File: src/rtl/reg_file_param.sv
// rtl/reg_file_param.sv - parametrised register file, one write port, two registered read ports
module reg_file_param #(
  parameter int WIDTH   = 16,
  parameter int ADDR_W  = 3,
  parameter int BYPASS  = 1,
  parameter int ZERO_R0 = 0
) (
  input  logic              clk,
  input  logic              rst,
  input  logic              clr,
  input  logic              we,
  input  logic [ADDR_W-1:0] waddr,
  input  logic [WIDTH-1:0]  wdata,
  input  logic              ren_a,
  input  logic [ADDR_W-1:0] raddr_a,
  output logic [WIDTH-1:0]  rdata_a,
  output logic              rvalid_a,
  input  logic              ren_b,
  input  logic [ADDR_W-1:0] raddr_b,
  output logic [WIDTH-1:0]  rdata_b,
  output logic              rvalid_b
);

  localparam int DEPTH = 2 ** ADDR_W;

  logic [WIDTH-1:0] mem [DEPTH];
  logic [DEPTH-1:0] valid;
  logic             wr_ok;
  logic [WIDTH:0]   next_a;
  logic [WIDTH:0]   next_b;

  // Value a read port loads on this edge, packed as {valid, data}.
  // Clear wins, then the hard-zero word 0, then same-cycle forwarding, then storage.
  function automatic logic [WIDTH:0] lookup(
    input logic [ADDR_W-1:0] addr,
    input logic [WIDTH-1:0]  word,
    input logic              vbit,
    input logic              wr,
    input logic [ADDR_W-1:0] wa,
    input logic [WIDTH-1:0]  wd,
    input logic              clr_i
  );
    logic [WIDTH:0] r;
    if (clr_i) begin
      r = '0;
    end else if ((ZERO_R0 != 0) && (addr == '0)) begin
      r = {1'b1, {WIDTH{1'b0}}};
    end else if ((BYPASS != 0) && wr && (addr == wa)) begin
      r = {1'b1, wd};
    end else begin
      r = {vbit, word};
    end
    return r;
  endfunction

  // A write to the hard-zero word is dropped; wr_ok also gates forwarding.
  assign wr_ok = we && !((ZERO_R0 != 0) && (waddr == '0));

  // Next-load values for both read ports.
  always_comb begin
    next_a = lookup(raddr_a, mem[raddr_a], valid[raddr_a], wr_ok, waddr, wdata, clr);
    next_b = lookup(raddr_b, mem[raddr_b], valid[raddr_b], wr_ok, waddr, wdata, clr);
  end

  // Storage and valid bits: reset and clear wipe everything and swallow the write.
  always_ff @(posedge clk) begin
    if (rst || clr) begin
      for (int i = 0; i < DEPTH; i++) begin
        mem[i] <= '0;
      end
      valid <= '0;
    end else if (wr_ok) begin
      mem[waddr]   <= wdata;
      valid[waddr] <= 1'b1;
    end
  end

  // Read output registers: load on ren, otherwise hold.
  always_ff @(posedge clk) begin
    if (rst) begin
      rdata_a  <= '0;
      rvalid_a <= 1'b0;
      rdata_b  <= '0;
      rvalid_b <= 1'b0;
    end else begin
      if (ren_a) begin
        {rvalid_a, rdata_a} <= next_a;
      end
      if (ren_b) begin
        {rvalid_b, rdata_b} <= next_b;
      end
    end
  end

endmodule

File: config.mk
export PLATFORM = ihp-sg13g2
export DESIGN_NAME = reg_file_param
export DESIGN_NICKNAME = d
export VERILOG_FILES = /design/src/rtl/reg_file_param.sv
export SDC_FILE = /design/constraint.sdc
export NUM_CORES = 1
export LEC_CHECK = 0
export BUFFER_PORTS_ARGS = -buffer_cell sg13g2_buf_4
export CELL_PAD_IN_SITES_DETAIL_PLACEMENT = 0
export CELL_PAD_IN_SITES_GLOBAL_PLACEMENT = 2
export CORE_MARGIN = 20
export CORE_UTILIZATION = 31
export CTS_CLUSTER_DIAMETER = 40
export DETAILED_ROUTE_END_ITERATION = 16
export PLACE_DENSITY_LB_ADDON = 0.1
export SLEW_MARGIN = 20
export SYNTH_ARGS = -nofsm -noshare
export SYNTH_HDL_FRONTEND = slang
export SYNTH_SLANG_ARGS = --single-unit
File: constraint.sdc
create_clock -name clk -period 0.9 [get_ports clk]
set_input_delay 0 -clock clk [delete_from_list [all_inputs] [get_ports clk]]
set_output_delay 0 -clock clk [all_outputs]
set_load 0.05 [all_outputs]
# Word level (Yosys, flattened, before mapping)
# Memory sizes are Yosys's and may differ from the RTL's.
# Index checks and enable logic that the tools add are counted.
# word_totals
reg_bits,42
ram_bits,128
in_bits,31
output_inout_bits,34
wordCells,36
n_memories,1
# mem_list
name,depth,word_bits,rd,rd_ports_with_merged_regs,wr,line_no,text
mem,8,16,2,0,8,26,logic [WIDTH-1:0] mem [DEPTH];
# op_classes
n_lt_le_gt_ge,4
eq_ne,2
mux,18
bitwise_logic,1
n_reduce_logical,5
# op_table
cell,count
17-bit 2-to-1 mux,4
16-bit 2-to-1 mux,1
16-bit OR reduction,1
"3-bit by 4-bit less-than comparator with 1-bit output, second input constant",3
1-bit 2-to-1 mux,9
8-bit bitwise OR,1
1-bit binary-select mux with 3-bit select,2
3-bit == test,2
1-bit demux with 3-bit select,1
"3-bit by 1-bit >= comparator with 1-bit output, second input constant",1
1-bit logical AND,3
3-bit 2-to-1 mux,1
1-bit logical OR,1

# Logic depth before layout (Yosys ltp)
# Gate-level depths: netlist (run 1).
# depth
ltp_word,5
ltp_mapped,8
ltp_nobuf,4

# Worst setup path after synthesis (run 1)
# Ideal clock, no wire load.
# synth_timing
path_type,input to register
startpoint,in rst
endpoint,mem mem[4][2]
setup_time_ps,127
arrival_ps,818
required_ps,773
setup_slack_ps,-45
path_stages,7
path_buffers,3
cell_sequence,buf_8 -> or2_1 -> buf_8 -> nor4_2 -> buf_8 -> nand2_2 -> o21ai_1
# synth_lines
item,line_no,text
start: declaration,9,"input logic rst,"
end: declaration,26,

==> metrics, run 1 <==
status=finished with violations; failing checks=fanout limit; Place WS=-147.8 ps; startpoint types=flop; TritonCTS Buffers=49; Critical Path Sink Type=flop; post-route clock skew=4.322 ps; worst reg2reg path depth=4; sequential-to-total area share from yosys stat=0.4792; hold path depth=5; top-count cell post-synth=dfrbpq_1; crit path max fanout=3; port buffer count=64; routed length on Metal2=18990 um; area leader, netlist=dfrbpq_1; Vias/cell=5.770; First DRT Iteration DRCs=217; Hold EP=rdata_a[5]; CP Class=reg -> reg; maximum clock frequency=1.164 GHz; clock latency on the worst-skew pair=370 ps; post-layout min period=858.7 ps; Final Cycle Share=0.9542; Worst-path clk slew=30 ps; area added between synthesis and finish=29.53%; power per cell area=876.0 nW/um^2; cell repeated most along the worst path=nand3_1; max-fanout violation count=1; register area=8341 um^2; CTS tree=done; Final ANT Viol Nets=0; post-layout util=0.4134; synth warn=1; CP delay by family, top=multiplexers; CTS Buffer Depth=3; Critical R2R Launch=mem[7][15]; mapped cell area=17380 um^2; Yosys cell types=25; unrepaired setup endpoints after global routing=false; Slowest cell on crit path=mux4_1; crit path from=mem[7][15]; initial antenna violation count=0; fraction of layout cells with a size suffix above 1=0.2391; DR DRC count=0; tap cells=0; vias in the first global route=8177; CTS sink cnt=170; Cells after DPL=1183; clock root buffer=buf_8; Synth Flop Type=dfrbpq_1; final worst slack=41.25 ps; CP peak stage delay=210 ps; Final Setup Violations=0; vias=7287; commonest cells in the netlist=dfrbpq_1, nand3_1, o21ai_1; # IOs=65; RePlAce Congestion=0.4930; Slew Viols, Final=0; Fin. Hold Viols=0; DR WL Metal4=67 um; chip height=276.8 um; final WL=40770 um; area of the multi-input gates=7669 um^2; H-tree depth=5; Reg2Reg Setup Slack=40 ps; die area=76600 um^2; Fillers=3297; nets=1286; Post-DP HPWL=32150 um; worst-path cell chain=mux4_1 -> mux2_2 -> nand3_1 -> nand3_1; Metal3 Routed Length=21720 um; wire per inst=32.28 um; Overflow after GRT=0; largest net degree at the start of global routing=17; total of max-cap violations=0; Post-Layout Cell Count=1263; Synth area leaders=dfrbpq_1, mux4_1, nand3_1, o21ai_1, nand2_1; reg2reg end=rdata_a[15]; standard-cell row count=61; Max-slew headroom=0.9023; CP required=1140 ps; Die Wd=276.8 um; Hold Crit Class=in -> reg; Synth Area per Inst=19.50 um^2; core area=54450 um^2; initial core utilization=0.3191; top-area cell type share of the netlist area=0.4792; Ant. Diodes=0; slew of the pin with the lowest slew margin=245.1 ps; power consumption=0.01972 W; cell count after synthesis=891; peak supply drop=0.01553 V; All-Layer GR Usage=0.07172; Yosys reg bits=170; Hold Crit Start=we; Top Metal Used=Metal4; worst path arrival time=1100 ps; First-pass DRT Iterations=4; first-pass GRT wire length=61470 um; CP Buf/Inv Count=0; Leak=2156 nW
[worst max path at each step]
| stage | to | slack, ps | cells past startpoint |
|---|---|---|---|
| final | rdata_a[15] | 40 | 4 |
| after global routing | rdata_a[15] | 0.3 | 4 |
| after CTS | rdata_a[15] | 8 | 4 |
| after detailed placement | mem[5][15] | -150 | 8 |
| after global placement | mem[5][15] | -120 | 7 |
| after floorplan | mem[4][2] | -20 | 7 |
[placed cells by master (no fill, tap or decap)]
master / n
nor3_1: 1
xnor2_1: 6
buf_1: 48
nand2_2: 52
nor2_1: 5
nand2_1: 109
inv_1: 33
and2_1: 3
dfrbpq_1: 163
nor2b_1: 1
mux4_1: 68
dlygate4sd3_1: 20
nand3_1: 162
nor4_2: 4
and4_1: 2
mux2_1: 22
mux2_2: 10
nand4_1: 4
dfrbpq_2: 7
buf_4: 86
nand2b_1: 1
or2_1: 1
a22oi_1: 2
tiehi: 170
buf_2: 43
o21ai_1: 136
a21o_1: 4
buf_8: 81
buf_16: 19
[logic make-up (layout without fill, tap and decap cells)]
logic type | count (synthesis) | in the layout | synth area share
buffers and inverters | 127 | 330 | 0.08008
flip-flops | 170 | 170 | 0.4792
XOR/XNOR | 6 | 6 | 0.005012
AO/OA/AOI/OAI | 142 | 142 | 0.07517
multiplexers | 100 | 100 | 0.1825
AND/OR/NAND/NOR | 345 | 345 | 0.1776
other | 1 | 170 | 0.0004176
[cell type report]
type                    instances  area share
flip-flops and latches        170      0.3705
clock buffers                  49     0.06682
clock inverters                10    0.002418
inverters                      23    0.005562
multi-input cells             593      0.3407
repair buffers                248      0.1591
tie cells                     170     0.05481
[worst register-to-register path, stage by stage (launching register included)]
cell and delay [ps]:
dfrbpq_1 190, mux4_1 210, mux2_2 170, nand3_1 80, nand3_1 80
[flip-flops by register name, indices dropped and copies added, names as in the netlist]
name,flops
rdata_b,16
rvalid_a,1
valid,8
rdata_a,16
rvalid_b,1
mem,128
[metal layers]
layer / global-route usage / up-vias
Metal5: 0 / -
Metal4: 0 / 0
Metal2: 0.1472 / 3319
Metal1: - / 3953
Metal3: 0.1395 / 15
[per-stage QoR]
| step | hold slack, ps | instance area (um^2) | setup TNS (ps) |
|---|---|---|---|
| floorplan | 167.0 | 18670 | -710.8 |
| global placement | 202.3 | 20590 | -8317 |
| detailed placement | 198.8 | 20590 | -8497 |
| CTS | 13.80 | 22470 | 0 |
| global route | 19.60 | 22510 | 0 |
| finish | 35.30 | 22510 | 0 |
[power by group]
group / switching (W) / total (W) / internal (W)
Sequential: 0.0000312 / 0.0103 / 0.0103
Clock: 0.00267 / 0.00798 / 0.00531
Combinational: 0.000656 / 0.00139 / 0.000737
Total: 0.00335 / 0.0197 / 0.0164
[repair_timing]
item                                    4_1_cts  5_1_grt
setup buffers                                 0        1
endpoints found under the setup margin        1       11
endpoints found under the hold margin       162        0
pin swaps                                     1        2
hold buffers                                 20        0
gates resized for setup                       1       16
Note: power is estimated with default switching activity, not from simulation.
==> run 2, diff against run 1 <==
ABC_AREA = 0   (was not set)
PLACE_DENSITY = 0.68   (was not set)
PLACE_DENSITY_LB_ADDON = not set   (was 0.1)
==> run 2 against run 1 <==
  * The flow still finishes with violations (fanout limit)
  * Global-route usage fell by 0.33 points
  * Count of clock-buffer cells in the layout is the same
  * Critical path depth grew 4
  * Via count up 0.88%
  * Worst setup slack worse by 11 ps
  * Wire length shrank 3.7%
  * Fmax shrank 1.3%
  * Sequential power barely moved
  * Critical endpoint is now mem[5][7]
  * Largest power group unchanged
  * Highest routed layer unchanged
==> metrics, run 2 (same netlist as run 1, synthesis figures left out) <==
status=finished with violations; failing checks=fanout limit; # IOs=65; initial core utilization=0.3191; post-layout min period=869.8 ps; TritonCTS Buffers=49; Fillers=3239; Final Cycle Share=0.9664; vias=7351; Critical Path Sink Type=flop; port buffer count=64; chip height=276.8 um; CP peak stage delay=350 ps; most frequent cells in the layout=tiehi, dfrbpq_1, nand3_1; Psw=0.003303 W; largest net degree at the start of global routing=17; clock share of power=0.400; Max-slew headroom=0.9187; commonest non-fill, non-tap cell in the layout=tiehi; worst-path cell chain=dlygate4sd3_1 -> buf_4 -> nor2b_1 -> nand4_1 -> buf_4 -> buf_4 -> nand3_1 -> o21ai_1; Final Setup Violations=0; Slowest cell on crit path=dlygate4sd3_1; internal power=0.01648 W; Place WS=-284.1 ps; Biggest register=mem; tap cells=0; CP Class=in -> reg; clock root buffer=buf_8; Slew Viols, Final=0; slew of the pin with the lowest slew margin=203.8 ps; Worst-path clk slew=30 ps; wire per inst=30.76 um; Largest regs=mem x128, rdata_a x16, rdata_b x16; core area=54450 um^2; area added between synthesis and finish=33.75%; standard-cell row count=61; DR DRC count=0; peak supply drop=0.02176 V; CTS tree=done; fin area=23240 um^2; total of max-cap violations=0; Hold Crit Class=in -> reg; routed length on Metal2=19770 um; crit path max fanout=8; first-pass GRT wire length=58940 um; maximum clock frequency=1.150 GHz; Final ANT Viol Nets=0; sequential share of power=0.523; post-route clock skew=6.387 ps; Ant. Diodes=0; die area=76600 um^2; H-tree depth=5; max FFs per register=128; worst path arrival time=1120 ps; Vias/cell=5.756; vias in the first global route=7930; CTS Buffer Depth=3; First-pass DRT Iterations=4; initial antenna violation count=0; fraction of layout cells with a size suffix above 1=0.2341; RePlAce Congestion=0.4813; Leak=2129 nW; All-Layer GR Usage=0.06844; Fin. Hold Viols=0; CP required=1150 ps; cell repeated most along the worst path=buf_4; power per cell area=851.0 nW/um^2; dpl cell area=21270 um^2; Metal3 Routed Length=19410 um; Overflow after GRT=0; post-layout util=0.4269; max-fanout violation count=1; Post-DP HPWL=30590 um; clock latency on the worst-skew pair=380 ps; final worst slack=30.22 ps; combinational share of power=0.077; nets=1300; switching part of the total=0.1670; Die Wd=276.8 um; First DRT Iteration DRCs=230; final WL=39290 um; startpoint types=primary input; CTS sink cnt=170; DR WL Metal4=109 um
run 2: area by class of cell:
type / instances / area, um^2 / area share
timing repair buffer: 262 / 4336 / 0.1866
clock buffer: 49 / 1504 / 0.06471
tie: 170 / 1234 / 0.05308
multi-input combinational: 593 / 7660 / 0.3296
inverter: 23 / 125.2 / 0.005386
sequential: 170 / 8330 / 0.3584
clock inverter: 10 / 54.43 / 0.002342
run 2: through the flow:
step                setup TNS (ps)  hold slack (ps)  cells  power, W
floorplan                   -710.8            167.0   1060   0.01133
global placement            -10720            195.1   1191   0.01190
detailed placement          -14620            197.9   1193   0.01190
CTS                              0            30.99   1273   0.01989
global route                -2.004            22.70   1277   0.02033
finish                           0            34.72   1277   0.01978
run 2: layer usage:
| metal | track usage | vias up | share of wire |
|---|---|---|---|
| Metal1 | - | 3987 | - |
| Metal2 | 0.1532 | 3329 | 0.50 |
| Metal3 | 0.1232 | 35 | 0.49 |
| Metal4 | 0 | 0 | 0.0028 |
| Metal5 | 0 | - | 0 |
run 2: what timing repair did:
| action | CTS | global route |
|---|---|---|
| endpoints found under the setup margin | 0 | 22 |
| endpoints found under the hold margin | 162 | 0 |
| hold buffers | 21 | 0 |
| resized for setup | 0 | 9 |
| setup buffers | 0 | 4 |
run 2: power groups by stage:
stage	clock network (W)	registers (W)	logic, W
after floorplan	0	0.0105	0.000877
after global placement	0	0.0104	0.00146
after detailed placement	0	0.0104	0.00146
after CTS	0.00802	0.0103	0.00152
after global routing	0.00836	0.0103	0.00163
final	0.00791	0.0103	0.00153
run 2: worst max-delay path: cells and delay by family:
family / cells / cell delay, ps
AO/OA/AOI/OAI: 1 / 50
AND/OR/NAND/NOR: 3 / 320
buffers and inverters: 4 / 750
run 2: path summary, 6_finish.rpt:
path             start    endpoint  slack [ps]  cells past startpoint
max                 we   mem[5][7]          30                      8
min           waddr[1]    valid[6]          30                      5
max reg2reg  mem[3][5]  rdata_a[5]          50                      4
min reg2reg  mem[1][9]   mem[1][9]         300                      2
==> run 3, diff against run 2 <==
MAX_ROUTING_LAYER = Metal4   (was not set)
==> run 3 against run 2 <==
  * The flow still finishes with violations (fanout limit)
  * Utilization did not move
  * Combinational power barely moved
  * Largest power group unchanged
  * Sequential power barely moved
  * Worst hold slack improved by 1.4 ps
  * Power barely moved
  * Die area did not move
  * Cell count did not move
  * Sequential cell count did not move
  * Wire length rose by 0.35%
  * Count of clock-buffer cells in the layout did not move
==> metrics, run 3 (same netlist as run 1, synthesis figures left out) <==
CP Buf/Inv Count=4; chip height=276.8 um; crit path max fanout=8; All-Layer GR Usage=0.09478; worst-path cell chain=dlygate4sd3_1 -> buf_4 -> nor2b_1 -> nand4_1 -> buf_4 -> buf_4 -> nand3_1 -> o21ai_1; initial core utilization=0.3191; Largest regs=mem x128, rdata_a x16, rdata_b x16; initial antenna violation count=0; First-pass DRT Iterations=4; Ant. Diodes=0; Critical Path Sink Type=flop; sequential share of power=0.523; DR DRC count=0; cell repeated most along the worst path=buf_4; nets=1300; slew of the pin with the lowest slew margin=201.9 ps; failing checks=fanout limit; peak supply drop=0.02164 V; Max-slew headroom=0.9195; CP required=1150 ps; CP Class=in -> reg; clock share of power=0.400; unrepaired setup endpoints after global routing=true; CTS tree=done; vias in the first global route=7981; most frequent cells in the layout=tiehi, dfrbpq_1, nand3_1; max-fanout violation count=1; first-pass GRT wire length=59020 um; Fin. Hold Viols=0; worst path arrival time=1130 ps; standard-cell row count=61; H-tree depth=5; Final Cycle Share=0.9694; TritonCTS Buffers=49; die area=76600 um^2; Die Wd=276.8 um; Metal3 Routed Length=19520 um; largest net degree at the start of global routing=17; port buffer count=64; First DRT Iteration DRCs=222; # IOs=65; CP delay by family, top=buffers and inverters; Final Setup Violations=0; clock latency on the worst-skew pair=380 ps; Hold Crit Class=in -> reg; CP peak stage delay=350 ps; total of max-cap violations=0; tap cells=0; Leak=2129 nW; Biggest register=mem; status=finished with violations; power per cell area=851.3 nW/um^2; Psw=0.003308 W; worst hold slack=36.10 ps; maximum clock frequency=1.146 GHz; routed length on Metal2=19800 um; Slowest cell on crit path=dlygate4sd3_1; startpoint types=primary input; wire per inst=30.87 um; Final ANT Viol Nets=0; TNS Setup=0 ps; Post-DP HPWL=30590 um; internal power=0.01648 W; final WL=39420 um; Worst-path clk slew=30 ps; vias=7329; CTS sink cnt=170; clock root buffer=buf_8; Vias/cell=5.739; combinational share of power=0.077; fraction of layout cells with a size suffix above 1=0.2341; post-layout min period=872.5 ps; CTS Buffer Depth=3; RePlAce Congestion=0.5934; core area=54450 um^2; Slew Viols, Final=0; DR WL Metal4=107 um; max FFs per register=128; Overflow after GRT=0; switching part of the total=0.1672; post-route clock skew=6.738 ps; commonest non-fill, non-tap cell in the layout=tiehi; area added between synthesis and finish=33.75%
-- run 3: layer usage --
layer | track usage | share of wire | vias to the layer above
Metal2 | 0.1536 | 0.50 | 3316
Metal1 | - | - | 3988
Metal3 | 0.1231 | 0.50 | 25
Metal5 | - | 0 | -
Metal4 | 0 | 0.0027 | 0
-- run 3: per-stage QoR --
stage,util,worst slack [ps],power [W],instances,instance area [um^2]
floorplan,-,-20.24,0.01133,1060,18670
global placement,0.3903,-126.1,0.01190,1191,21250
detailed placement,0.3906,-284.1,0.01190,1193,21270
CTS,0.4255,8.926,0.01989,1273,23170
global route,0.4269,-3.005,0.02034,1277,23240
finish,0.4269,27.54,0.01979,1277,23240
-- run 3: cell type report --
cell class	count	area (um^2)
inverters	23	125.2
multi-input cells	593	7660
tie cells	170	1234
clock buffers	49	1504
flip-flops and latches	170	8330
clock inverters	10	54.43
fillers	3239	31210
repair buffers	262	4336
-- run 3: worst register-to-register path, stage by stage, from the launching register on --
cell,delay (ps)
dfrbpq_1,200
mux4_1,200
mux2_1,180
nand3_1,70
nand3_1,80
-- run 3: power by group through the flow --
stage | registers (W) | logic, W | clock network (W)
final | 0.0103 | 0.00153 | 0.00791
after detailed placement | 0.0104 | 0.00146 | 0
after CTS | 0.0103 | 0.00152 | 0.00802
after global placement | 0.0104 | 0.00146 | 0
after global routing | 0.0103 | 0.00163 | 0.00837
after floorplan | 0.0105 | 0.000877 | 0
-- run 3: timing repair --
action / CTS / global route
endpoints found under the hold margin: 162 / 0
endpoints found under the setup margin: 0 / 24
hold buffers: 21 / 0
setup buffers: 0 / 4
resized for setup: 0 / 9
-- run 3: final timing paths --
path                   start  depth (start not counted)         end  slack [ps]
hold reg to reg   mem[1][12]                          2  mem[1][12]         300
setup / recovery          we                          8   mem[5][7]          30
setup reg to reg   mem[3][5]                          4  rdata_b[5]          40
hold / removal      waddr[1]                          5    valid[6]          40
